===== config.mk =====
export PLATFORM = asap7
export DESIGN_NAME = ritc_storage_readout_ctrl
export DESIGN_NICKNAME = d
export VERILOG_FILES = /design/src/rtl/ritc_storage_readout_ctrl.sv
export SDC_FILE = /design/constraint.sdc
export NUM_CORES = 1
export LEC_CHECK = 0
export BUFFER_PORTS_ARGS = -buffer_cell BUFx2_ASAP7_75t_R
export CORE_MARGIN = 2
export CORE_UTILIZATION = 54
export CORNER = BC
export CTS_CLUSTER_SIZE = 24
export DETAILED_ROUTE_END_ITERATION = 10
export GPL_TIMING_DRIVEN = 0
export PLACE_DENSITY = 0.82
export SLEW_MARGIN = 10
export SYNTH_ARGS = -nofsm -noshare
export SYNTH_HDL_FRONTEND = slang
export SYNTH_SLANG_ARGS = --single-unit

===== constraint.sdc =====
# times in ps, capacitances in fF
create_clock -name user_clk_i -period 281 [get_ports user_clk_i]
set_clock_uncertainty 10 [all_clocks]
set_input_delay 56.2 -clock user_clk_i [delete_from_list [all_inputs] [get_ports user_clk_i]]
set_output_delay 56.2 -clock user_clk_i [all_outputs]
set_load 0.5 [all_outputs]

===== src/rtl/ritc_storage_readout_ctrl.sv =====
// ritc_storage_readout_ctrl
//   Event sequencer for the RITC sample-storage buffer, user clock domain only.
//   Arms on request, fires a capture on an external/software trigger, waits
//   for capture completion, then reads every channel of every address over
//   the storage user port. The words leave as a 32-bit valid/ready stream
//   (one header word followed by DEPTH*NCHAN samples, address-major,
//   channel-minor). The buffer is cleared after each event.
//
// Ports
//   user_clk_i, user_rst_n_i   clock, synchronous active-low reset
//   arm_i, ext_trig_i,
//   soft_trig_i, abort_i       control pulses
//   stor_trig_o, stor_clear_o  single-cycle capture start / buffer clear
//   stor_addr_o, stor_sel_o,
//   stor_rd_o, stor_wr_o       storage user port (pointer load / advance)
//   stor_dat_i                 read data, combinational on stor_addr_o[10:8]
//   stor_done_i                capture complete (level)
//   stor_sync_latch_i          sync phase, captured into the header
//   out_dat_o, out_valid_o,
//   out_last_o, out_ready_i    event word stream
//   busy_o, armed_o            status
//   timeout_o                  sticky done-wait timeout, cleared by arm_i
//   event_count_o              completed events (wraps)
module ritc_storage_readout_ctrl #(
  parameter int NCHAN        = 6,
  parameter int DEPTH        = 1024,
  parameter int RD_LATENCY   = 2,
  parameter int DONE_TIMEOUT = 4095
) (
  input  logic        user_clk_i,
  input  logic        user_rst_n_i,
  input  logic        arm_i,
  input  logic        ext_trig_i,
  input  logic        soft_trig_i,
  input  logic        abort_i,
  output logic        stor_trig_o,
  output logic        stor_clear_o,
  output logic [10:0] stor_addr_o,
  output logic        stor_sel_o,
  output logic        stor_rd_o,
  output logic        stor_wr_o,
  input  logic [31:0] stor_dat_i,
  input  logic        stor_done_i,
  input  logic        stor_sync_latch_i,
  output logic [31:0] out_dat_o,
  output logic        out_valid_o,
  output logic        out_last_o,
  input  logic        out_ready_i,
  output logic        busy_o,
  output logic        armed_o,
  output logic        timeout_o,
  output logic [15:0] event_count_o
);

  localparam int W_W = (DEPTH > 1) ? $clog2(DEPTH) : 1;
  localparam int L_W = (RD_LATENCY > 1) ? $clog2(RD_LATENCY) : 1;
  localparam int T_W = $clog2(DONE_TIMEOUT + 1);

  localparam logic [2:0]     CH_LAST = 3'(NCHAN - 1);
  localparam logic [W_W-1:0] W_LAST  = W_W'(DEPTH - 1);
  localparam logic [L_W-1:0] L_LAST  = L_W'(RD_LATENCY - 1);
  localparam logic [T_W-1:0] T_LAST  = T_W'(DONE_TIMEOUT - 1);

  typedef enum logic [3:0] {
    S_CLEAR, S_CLRWAIT, S_IDLE, S_ARMED, S_TRIG, S_WAITDONE,
    S_HEADER, S_SETPTR, S_LAT, S_CHAN, S_ADV
  } state_t;

  state_t         state;
  logic [2:0]     ch;
  logic [W_W-1:0] w;
  logic [L_W-1:0] lcnt;
  logic [T_W-1:0] tcnt;
  logic           hdr_sync;
  logic           in_hdr;
  logic           accept;

  assign accept = out_valid_o && out_ready_i;

  // Sample words are passed straight through from the storage read mux; the
  // address is held for the whole word, so the data stays stable in a stall.
  assign out_dat_o = !out_valid_o ? 32'd0 :
                     in_hdr       ? {4'hA, hdr_sync, 11'b0, event_count_o} :
                                    stor_dat_i;

  function automatic logic is_last(input logic [2:0] c, input logic [W_W-1:0] a);
    return (c == CH_LAST) && (a == W_LAST);
  endfunction

  always_ff @(posedge user_clk_i) begin
    if (!user_rst_n_i) begin
      state         <= S_CLEAR;
      stor_trig_o   <= 1'b0;
      stor_clear_o  <= 1'b0;
      stor_addr_o   <= '0;
      stor_sel_o    <= 1'b0;
      stor_rd_o     <= 1'b0;
      stor_wr_o     <= 1'b0;
      out_valid_o   <= 1'b0;
      out_last_o    <= 1'b0;
      busy_o        <= 1'b0;
      armed_o       <= 1'b0;
      timeout_o     <= 1'b0;
      event_count_o <= '0;
      ch            <= '0;
      w             <= '0;
      lcnt          <= '0;
      tcnt          <= '0;
      in_hdr        <= 1'b0;
    end else begin
      stor_trig_o  <= 1'b0;
      stor_clear_o <= 1'b0;
      stor_sel_o   <= 1'b0;
      stor_rd_o    <= 1'b0;
      stor_wr_o    <= 1'b0;
      if (arm_i) timeout_o <= 1'b0;

      if (abort_i && !(state inside {S_CLEAR, S_CLRWAIT, S_IDLE})) begin
        state        <= S_CLEAR;
        stor_clear_o <= 1'b1;
        stor_addr_o  <= '0;
        out_valid_o  <= 1'b0;
        out_last_o   <= 1'b0;
        in_hdr       <= 1'b0;
        armed_o      <= 1'b0;
        busy_o       <= 1'b1;
      end else begin
        case (state)
          // Normal entry raises the clear strobe on the way in; coming out of
          // reset it is still low, so issue it here first.
          S_CLEAR: begin
            busy_o <= 1'b1;
            if (stor_clear_o) begin
              state <= S_CLRWAIT;
              tcnt  <= '0;
            end else begin
              stor_clear_o <= 1'b1;
            end
          end
          S_CLRWAIT: begin
            if (!stor_done_i) begin
              state  <= S_IDLE;
              busy_o <= 1'b0;
            end else if (tcnt == T_LAST) begin
              timeout_o <= 1'b1;
              state     <= S_IDLE;
              busy_o    <= 1'b0;
            end else begin
              tcnt <= tcnt + 1'b1;
            end
          end
          S_IDLE: begin
            if (arm_i) begin
              state   <= S_ARMED;
              armed_o <= 1'b1;
            end
          end
          S_ARMED: begin
            if (ext_trig_i || soft_trig_i) begin
              state       <= S_TRIG;
              stor_trig_o <= 1'b1;
              armed_o     <= 1'b0;
              busy_o      <= 1'b1;
            end
          end
          S_TRIG: begin
            state <= S_WAITDONE;
            tcnt  <= '0;
          end
          S_WAITDONE: begin
            if (stor_done_i) begin
              state       <= S_HEADER;
              out_valid_o <= 1'b1;
              in_hdr      <= 1'b1;
              hdr_sync    <= stor_sync_latch_i;
            end else if (tcnt == T_LAST) begin
              timeout_o    <= 1'b1;
              state        <= S_CLEAR;
              stor_clear_o <= 1'b1;
            end else begin
              tcnt <= tcnt + 1'b1;
            end
          end
          S_HEADER: begin
            if (accept) begin
              state       <= S_SETPTR;
              out_valid_o <= 1'b0;
              in_hdr      <= 1'b0;
              stor_sel_o  <= 1'b1;
              stor_wr_o   <= 1'b1;
              stor_addr_o <= '0;
              w           <= '0;
            end
          end
          S_SETPTR: begin
            state <= S_LAT;
            lcnt  <= '0;
          end
          S_LAT: begin
            if (lcnt == L_LAST) begin
              state       <= S_CHAN;
              ch          <= '0;
              stor_addr_o <= '0;
              out_valid_o <= 1'b1;
              out_last_o  <= is_last(3'd0, w);
            end else begin
              lcnt <= lcnt + 1'b1;
            end
          end
          S_CHAN: begin
            if (accept) begin
              if (ch != CH_LAST) begin
                ch          <= ch + 3'd1;
                stor_addr_o <= {ch + 3'd1, 8'b0};
                out_last_o  <= is_last(ch + 3'd1, w);
              end else if (w != W_LAST) begin
                state       <= S_ADV;
                out_valid_o <= 1'b0;
                out_last_o  <= 1'b0;
                stor_sel_o  <= 1'b1;
                stor_rd_o   <= 1'b1;
                stor_addr_o <= '0;
              end else begin
                event_count_o <= event_count_o + 16'd1;
                state         <= S_CLEAR;
                stor_clear_o  <= 1'b1;
                out_valid_o   <= 1'b0;
                out_last_o    <= 1'b0;
                stor_addr_o   <= '0;
              end
            end
          end
          S_ADV: begin
            w     <= w + 1'b1;
            state <= S_LAT;
            lcnt  <= '0;
          end
          default: state <= S_CLEAR;
        endcase
      end
    end
  end

endmodule

Word-level counts from Yosys, hierarchy flattened
Index checks and enable logic that the tools add are counted.
{"block": "classes", "n_mux": 72, "n_addsub": 5, "bitwise_logic": 7, "n_eq_ne": 30, "n_reduce_logical": 34}
{"cell": "32-bit 2-to-1 mux", "n": 2}
{"cell": "12-bit 2-to-1 mux", "n": 4}
{"cell": "4-bit 2-to-1 mux", "n": 12}
{"cell": "12-bit one-hot mux with 4 select lines", "n": 1}
{"cell": "11-bit 2-to-1 mux", "n": 4}
{"cell": "4-bit one-hot mux with 10 select lines", "n": 1}
{"cell": "11-bit one-hot mux with 3 select lines", "n": 1}
{"cell": "1-bit 2-to-1 mux", "n": 32}
{"cell": "2-bit inequality test (second input constant)", "n": 11}
{"cell": "10-bit one-hot mux with 2 select lines", "n": 1}
{"cell": "16-bit by 1-bit adder with 16-bit output (second input constant)", "n": 1}
{"cell": "4-bit by 3-bit == test with 1-bit output (second input constant)", "n": 4}
{"cell": "3-bit AND reduction", "n": 5}
{"cell": "5-bit AND reduction", "n": 3}
{"cell": "12-bit by 1-bit adder with 12-bit output (second input constant)", "n": 1}
{"cell": "12-bit == test (second input constant)", "n": 1}
{"cell": "4-bit == test (second input constant)", "n": 3}
{"cell": "1-bit one-hot mux with 2 select lines", "n": 6}
{"cell": "4-bit nonzero test", "n": 3}
{"cell": "10-bit by 1-bit adder with 10-bit output (second input constant)", "n": 1}
{"cell": "10-bit == test (second input constant)", "n": 1}
{"cell": "10-bit 2-to-1 mux", "n": 1}
{"cell": "10-bit inequality test (second input constant)", "n": 1}
{"cell": "2-bit nonzero test", "n": 5}
{"cell": "24 further kinds", "n": 43}
{"block": "word_totals", "ff_bits": 69, "wordCells": 167, "out_inout_bits": 69}

Depth between registers and ports, before layout
Gate-level depths: netlist of the first run.
{"block": "depth", "word_depth": 6, "depth_mapped": 9, "ltp_nobuf": 6}

Worst setup path after synthesis of the first run
OpenSTA, ideal clock, no wires.
{"block": "synth_timing", "path_type": "reg2reg", "from": "reg w[1]", "to": "reg event_count_o[3]", "setup_time_ps": 15.3, "path_stages_with_launch": 8, "t_arrival_ps": 243.1, "slack_ps": 12.6, "n_path_buf": 1, "synth_period_minus_slack_ps": 268.4, "cell_sequence": "DFFHQNx1 > OR4x1 > OR5x1 > OR5x2 > BUFx6f > OR4x1 > NAND2x1 > AND3x1"}
{"block": "synth_between", "elab_chain_cells": 3}
{"element": "start: declaration", "line": "71", "rtl": "logic [W_W-1:0] w;"}
{"element": "start signal: assignment", "line": "234", "rtl": "w <= w + 1'b1;"}
{"element": "10-bit inequality test", "line": "216", "rtl": "end else if (w != W_LAST) begin"}
{"element": "1-bit inverter (no source line)"}
{"element": "5-bit AND reduction (no source line)"}
{"element": "end signal: assignment", "line": "224", "rtl": "event_count_o <= event_count_o + 16'd1;"}
{"element": "end: declaration", "line": "52", "rtl": "output logic [15:0] event_count_o"}
Every way passes these cells.
A chain may end at the register's enable or synchronous reset.

Worst setup path in the final report of the first run
{"block": "layout_timing", "from": "reg event_count_o[0]", "to": "reg event_count_o[15]"}
{"block": "layout_between", "elab_chain_cells": 1}
{"element": "16-bit by 1-bit adder with 16-bit output", "line": "224"}
Every way passes these cells.

==> key figures, run 1 <==
Clock network
  • Clock buffer depth: 2
  • H-tree levels: 3
  • Clk root buf: BUFx2
  • Latest clock arrival within the worst-skew pair: 46 ps
  • CTS Hold Bufs: 0
  • CTS clock-pin slew for the worst setup and hold paths: 25 ps
  • TritonCTS Buffers: 9
  • TritonCTS clock tree: done
  • Clk sink count: 61

Timing
  • Relative slew margins: 85.1%
  • Fin crit share: 97.6%
  • Max Clock Freq: 3650 MHz
  • Fin crit period: 274 ps
  • Final hold vios: 0
  • Setup-failing EPs final: 0
  • RSZ-0062 raised after global routing: no
  • Worst Max-Slew Pin Slew: 47.5 ps
  • Max-slew violations: 0

Synth
  • Seq/Total Area, Yosys: 32.6%
  • Syn_area_per_cell: 0.119 sq um
  • Post-Syn Instances: 457
  • Count leader, synth: DFFHQNx1
  • Yosys warnings: 1
  • Unique masters post-synth: 33
  • Asr flop ratio synth: 0%
  • Mapped cell area: 54.5 sq um
  • Post-synth top area cell: DFFHQNx1
  • Area contributors post-synth: DFFHQNx1, NAND2x1, OA211x2
  • Top cells by count, synth: DFFHQNx1, INVx1, NAND2x1
  • Synth top area share: 32.6%
  • Synthesized flop and latch total: 61
  • Most used DFF post-synth: DFFHQNx1

Placed design
  • Routability cong.: 0.577
  • Dpl hpwl: 1.05 mm
  • Port bufs: 101
  • Placed inst area: 64.3 sq um

Floorplanning
  • # rows: 36
  • Initial Utilization: 56.1%
  • Die area: 197 sq um
  • Num ports: 110
  • Die Span X: 14.0 um
  • Core area: 97.1 sq um
  • Vert. Die Dim: 14.0 um

Finish
  • Post-route design area: 66.0 sq um
  • FF+latch area: 17.8 sq um
  • Fillers: 568
  • Core Util, Final: 68.0%
  • Diodes inserted: 0
  • Layout Nets: 618
  • Layout cell share with drive strength beyond 1: 42.8%
  • Multi-input gate area: 31.5 sq um
  • Area Growth Syn to Fin: 21.1%

Min path
  • Hold Path Depth: 2
  • Hold Path Origin: stor_sync_latch_i
  • Hold Crit Class: in2reg
  • Worst Hold End: hdr_sync

Worst setup path
  • Arrival time worst endpoint: 302 ps
  • Required time of the critical path: 308 ps
  • Cells on worst reg2reg path: 7
  • Flop2flop setup slack: 7 ps
  • Most used cell, CP: OR5x1
  • Crit-path cells: BUFx6f, OR4x1, OR5x1, OR5x1, OR5x1, XNOR2x1, AND2x4
  • R2R Path End: event_count_o[15]
  • CP Capture Type: flop
  • WS Path Type: reg2reg
  • Crit Path Max Fanout: 7
  • R2r startpoint: event_count_o[0]
  • CP startpoint kind: flop
  • Crit-path slowest cell: OR5x1
  • Slowest stage delay, CP: 48 ps

Power and ir drop
  • Cell Pwr Density: 19000 nW/um^2
  • Sw power: 0.000474 W
  • Int Power: 0.000780 W
  • Sw frac: 37.8%
  • Lkg Pwr: 44.0 nW
  • Gate power share: 49.3%
  • Clock network fraction of total power: 19.3%
  • Power consumption: 0.00125 W
  • VDD IR max: 5.69 mV
  • Sequential share of power: 31.5%

Routing
  • Wirelength, routed: 1.30 mm
  • Post-route ant nets: 0
  • Drt via density: 7.06
  • Drt pass-1 iters: 3
  • # DRC: 0
  • Vias: 4614
  • Wl on M2: 517 um
  • Drt wl/cell: 1.99 um
  • Initial DRC Count: 162
  • DR WL M3: 579 um
  • M4 wire length: 165 um

GRT
  • Global route overflow: 0
  • First-pass GRT wire length: 2.05 mm
  • Total GRT Usage: 7.85%
  • Pin count of the biggest net entering global routing: 11
  • Vias in the first global route: 4119

Outcome
  • Status: completed

Run
  • Max-cap viol count: 0
-- power by group through the flow --
stage / clock network, W / registers (W) / logic (W)
2_1_floorplan: 0 / 0.000406 / 0.000499
3_3_place_gp: 0 / 0.000408 / 0.000607
3_5_place_dp: 0 / 0.000408 / 0.000613
4_1_cts: 0.000244 / 0.000395 / 0.000614
5_1_grt: 0.000254 / 0.000396 / 0.000644
6_report: 0.000242 / 0.000394 / 0.000618
-- cells by family after synthesis --
kind of cell	share of synthesized area, %
buffers and inverters	9.44
and+or+nand+nor	33.5
AOI/OAI and AO/OA	19.6
DFF	32.6
other	0.0803
xor gates and xnor gates	4.74
-- area by class of cell --
type | count | area share [%]
flip-flops and latches | 61 | 27.0
tie cells | 8 | 0.530
repair buffers | 102 | 11.3
clock inverters | 2 | 0.221
multi-input cells | 307 | 47.7
inverters | 49 | 3.27
well taps | 72 | 3.18
clock buffers | 14 | 2.23
plain buffers | 39 | 4.57
-- worst max-delay path: cells and delay by family, from the launching register on --
| family | cells | cell delay [ps] |
|---|---|---|
| buffers and inverters | 1 | 17 |
| AND/OR/NAND/NOR | 5 | 182 |
| flip-flops | 1 | 41 |
| XOR/XNOR | 1 | 12 |
-- per-layer routing --
metal / GRT usage (%) / part of all wire, %
M2: 19.0 / 40
M4: 2.50 / 13
M6: 0 / 0
M5: 2.19 / 2.7
M3: 14.6 / 45
M7: 0 / 0
-- through the flow --
stage / hold slack [ps] / setup WS (ps) / cells / TNS [ps]
final: 13.0 / 6.70 / 654 / 0
after detailed placement: 31.0 / -5.86 / 637 / -5.86
after floorplan: 29.1 / 12.6 / 464 / 0
after global routing: 10.9 / 0.594 / 654 / 0
after global placement: 30.6 / -4.97 / 637 / -4.97
after CTS: 12.4 / 3.55 / 654 / 0
-- timing repair --
action | CTS | global route
setup buffers | 1 | 0
gates cloned | 0 | 0
pin swaps | 2 | 1
endpoints found under the hold margin | 0 | 0
setup endpoints to repair | 11 | 11
gates resized for setup | 2 | 1
-- flip-flops by register name, summed over array words and instances, names as in the netlist --
name           cells
armed_o            1
busy_o             1
ch                 3
event_count_o     16
hdr_sync           1
in_hdr             1
lcnt               1
out_last_o         1
out_valid_o        1
state              4
stor_addr_o        3
stor_clear_o       1
stor_rd_o          1
stor_sel_o         1
stor_trig_o        1
stor_wr_o          1
tcnt              12
timeout_o          1
w                 10
-- placed cells by master (no fill, tap or decap), types with 2 or more instances in the layout --
cell / Yosys / layout
AND4x1: 10 / 10
INVx3: 0 / 2
OR4x1: 18 / 18
DFFHQNx1: 61 / 60
AND2x2: 21 / 21
AO21x1: 15 / 15
BUFx3: 1 / 3
BUFx2: 36 / 147
OA211x2: 31 / 31
OA21x2: 12 / 12
XNOR2x2: 9 / 9
XOR2x2: 6 / 6
OR5x1: 8 / 8
OR2x2: 7 / 7
AND3x1: 40 / 40
NAND2x1: 42 / 42
OR3x1: 30 / 30
AND5x1: 4 / 4
AO221x1: 3 / 3
OAI21x1: 20 / 20
AO32x1: 2 / 2
TIELOx1: 1 / 8
NOR2x1: 13 / 13
BUFx4f: 0 / 2
AOI21x1: 7 / 7
BUFx6f: 2 / 2
INVx1: 49 / 48
AOI211x1: 2 / 2
-- how the worst max path moves through the flow --
stage                         to  slack (ps)              from  cells after the start
4_1_cts        event_count_o[15]           4  event_count_o[0]                      7
6_report       event_count_o[15]           7  event_count_o[0]                      7
3_3_place_gp    event_count_o[3]          -5              w[1]                      7
2_1_floorplan   event_count_o[3]          13              w[1]                      7
3_5_place_dp    event_count_o[3]          -6              w[1]                      7
5_1_grt        event_count_o[15]         0.6  event_count_o[0]                      7
(Power assumes the default switching activity.)
==> run 2, diff against run 1 <==
--- a/config.mk
+++ b/config.mk
@@ -6,13 +6,15 @@
 export NUM_CORES = 1
 export LEC_CHECK = 0
 export BUFFER_PORTS_ARGS = -buffer_cell BUFx2_ASAP7_75t_R
+export CELL_PAD_IN_SITES_DETAIL_PLACEMENT = 1
+export CELL_PAD_IN_SITES_GLOBAL_PLACEMENT = 2
 export CORE_MARGIN = 2
-export CORE_UTILIZATION = 54
+export CORE_UTILIZATION = 33
 export CORNER = BC
 export CTS_CLUSTER_SIZE = 24
 export DETAILED_ROUTE_END_ITERATION = 10
 export GPL_TIMING_DRIVEN = 0
-export PLACE_DENSITY = 0.82
+export PLACE_DENSITY_LB_ADDON = 0.1
 export SLEW_MARGIN = 10
 export SYNTH_ARGS = -nofsm -noshare
 export SYNTH_HDL_FRONTEND = slang
==> key figures, run 2 (synthesis gave the netlist of run 1 again) <==
Finish
  • Largest register FFs: 16
  • Commonest non-fill, non-tap cell in the layout: BUFx2
  • Most flop-heavy register: event_count_o
  • Core Util, Final: 41.3%
  • FF+latch area: 17.8 sq um
  • Commonest cells after routing, fill and taps aside: BUFx2, DFFHQNx1, INVx1
  • Diodes inserted: 0
  • Post-route insts no fill: 678
  • Post-route design area: 67.0 sq um
  • Fillers: 1092
  • Largest registers: event_count_o (16), tcnt (12), w (10)
  • Multi-input gate area: 31.5 sq um
  • Layout cell share with drive strength beyond 1: 43.2%
  • Layout Nets: 620
  • Area Growth Syn to Fin: 22.9%

Placed design
  • Dpl hpwl: 1.22 mm
  • Routability cong.: 0.549
  • Placed cells: 659
  • Placed inst area: 64.9 sq um
  • Port bufs: 101

Power and ir drop
  • Lkg Pwr: 44.6 nW
  • VDD IR max: 3.81 mV
  • Cell Pwr Density: 19200 nW/um^2

Worst setup path
  • End of the critical path: event_count_o[15]
  • Arrival time worst endpoint: 309 ps
  • Flop2flop setup slack: 7 ps
  • CP startpoint kind: flop
  • WS Path Type: reg2reg
  • CP Capture Type: flop
  • Crit-path slowest cell: OR5x2
  • Slowest stage delay, CP: 50 ps
  • Most used cell, CP: OR5x1
  • Cells on worst reg2reg path: 7
  • Crit Path Max Fanout: 7
  • Worst Setup SP: event_count_o[0]
  • Required time of the critical path: 316 ps
  • WP depth: 7
  • R2R Path End: event_count_o[15]
  • R2r startpoint: event_count_o[0]
  • Buf+Inv Stages, Crit Path: 1
  • Crit-path cells: BUFx6f, OR4x1, OR5x2, OR5x1, OR5x1, XNOR2x1, AND2x4
  • CP top delay family: simple AND/OR/NAND/NOR gates

Clock network
  • Clk sink count: 61
  • CTS Hold Bufs: 0
  • TritonCTS clock tree: done
  • Latest clock arrival within the worst-skew pair: 49 ps
  • CTS clock-pin slew for the worst setup and hold paths: 19 ps
  • TritonCTS Buffers: 9
  • Clk root buf: BUFx4
  • H-tree levels: 3
  • Clock buffer depth: 2

Timing
  • Max Clock Freq: 3650 MHz
  • Fin crit share: 97.6%
  • Worst Max-Slew Pin Slew: 49.7 ps
  • RSZ-0062 raised after global routing: no
  • Hold slack: 10.9 ps
  • Max-slew violations: 0
  • Final hold vios: 0
  • Setup-failing EPs final: 0
  • Fin crit period: 274 ps
  • Relative slew margins: 84.5%

Min path
  • Hold Path Depth: 2
  • Hold Crit Class: in2reg

Floorplanning
  • Core area: 162 sq um
  • Die Span X: 16.9 um
  • Vert. Die Dim: 16.9 um
  • Die area: 284 sq um
  • Num ports: 110
  • # rows: 47
  • Initial Utilization: 33.6%

Routing
  • Initial DRC Count: 119
  • Wirelength, routed: 1.53 mm
  • Drt wl/cell: 2.26 um
  • # DRC: 0
  • Post-route ant nets: 0
  • Vias: 4580
  • Drt via density: 6.76
  • Drt pass-1 iters: 3

GRT
  • Vias in the first global route: 4256
  • Pin count of the biggest net entering global routing: 13
  • Global route overflow: 0
  • First-pass GRT wire length: 2.33 mm
  • Total GRT Usage: 6.47%

Outcome
  • Status: completed

Run
  • Max-cap viol count: 0
## run 2: through the flow
stage          setup WS [ps]  power [W]  setup TNS (ps)
4_1_cts                0.424    0.00129               0
3_3_place_gp           -3.64    0.00103           -3.64
3_5_place_dp           -4.96    0.00104           -4.96
2_1_floorplan           12.6   0.000905               0
6_report                6.86    0.00128               0
5_1_grt               0.0343    0.00133               0
## run 2: area by class of cell
class / instances / area share (%)
Buffer: 39 / 4.50
Clock buffer: 10 / 1.72
Clock inverter: 6 / 0.827
Inverter: 49 / 3.22
Multi-Input combinational cell: 307 / 47.1
Sequential cell: 61 / 26.6
Tap cell: 94 / 4.09
Tie cell: 8 / 0.522
Timing Repair Buffer: 104 / 11.5
## run 2: where the power goes
part / internal (W) / switching, W
sequential: 0.000377 / 0.0000187
combinational: 0.000285 / 0.000342
clock: 0.000115 / 0.000146
total: 0.000778 / 0.000506
## run 2: worst register-to-register path: cells and delay by family, from the launching register on
family / cells / stage delay, ps
AND/OR/NAND/NOR: 5 / 185
XOR/XNOR: 1 / 19
flip-flops: 1 / 40
buffers and inverters: 1 / 17
## run 2: what timing repair did
item                                    4_1_cts  5_1_grt
resized for setup                             2        2
setup buffers                                 1        2
pin swaps                                     1        2
endpoints found under the setup margin       12       13
## run 2: worst min-delay path by stage
stage	from	end	slack, ps
3_3_place_gp	w[3]	w[3]	31
6_report	stor_sync_latch_i	hdr_sync	11
5_1_grt	stor_sync_latch_i	hdr_sync	8
2_1_floorplan	w[3]	w[3]	29
3_5_place_dp	w[3]	w[3]	32
4_1_cts	stor_sync_latch_i	hdr_sync	9
## run 2: per-layer routing
layer	wire, um	global-route usage, %	part of all wire [%]
M5	72	2.43	4.7
M3	689	12.1	45
M4	111	2.52	7.3
M7	0	0	0
M6	0	0	0
M2	656	14.5	43
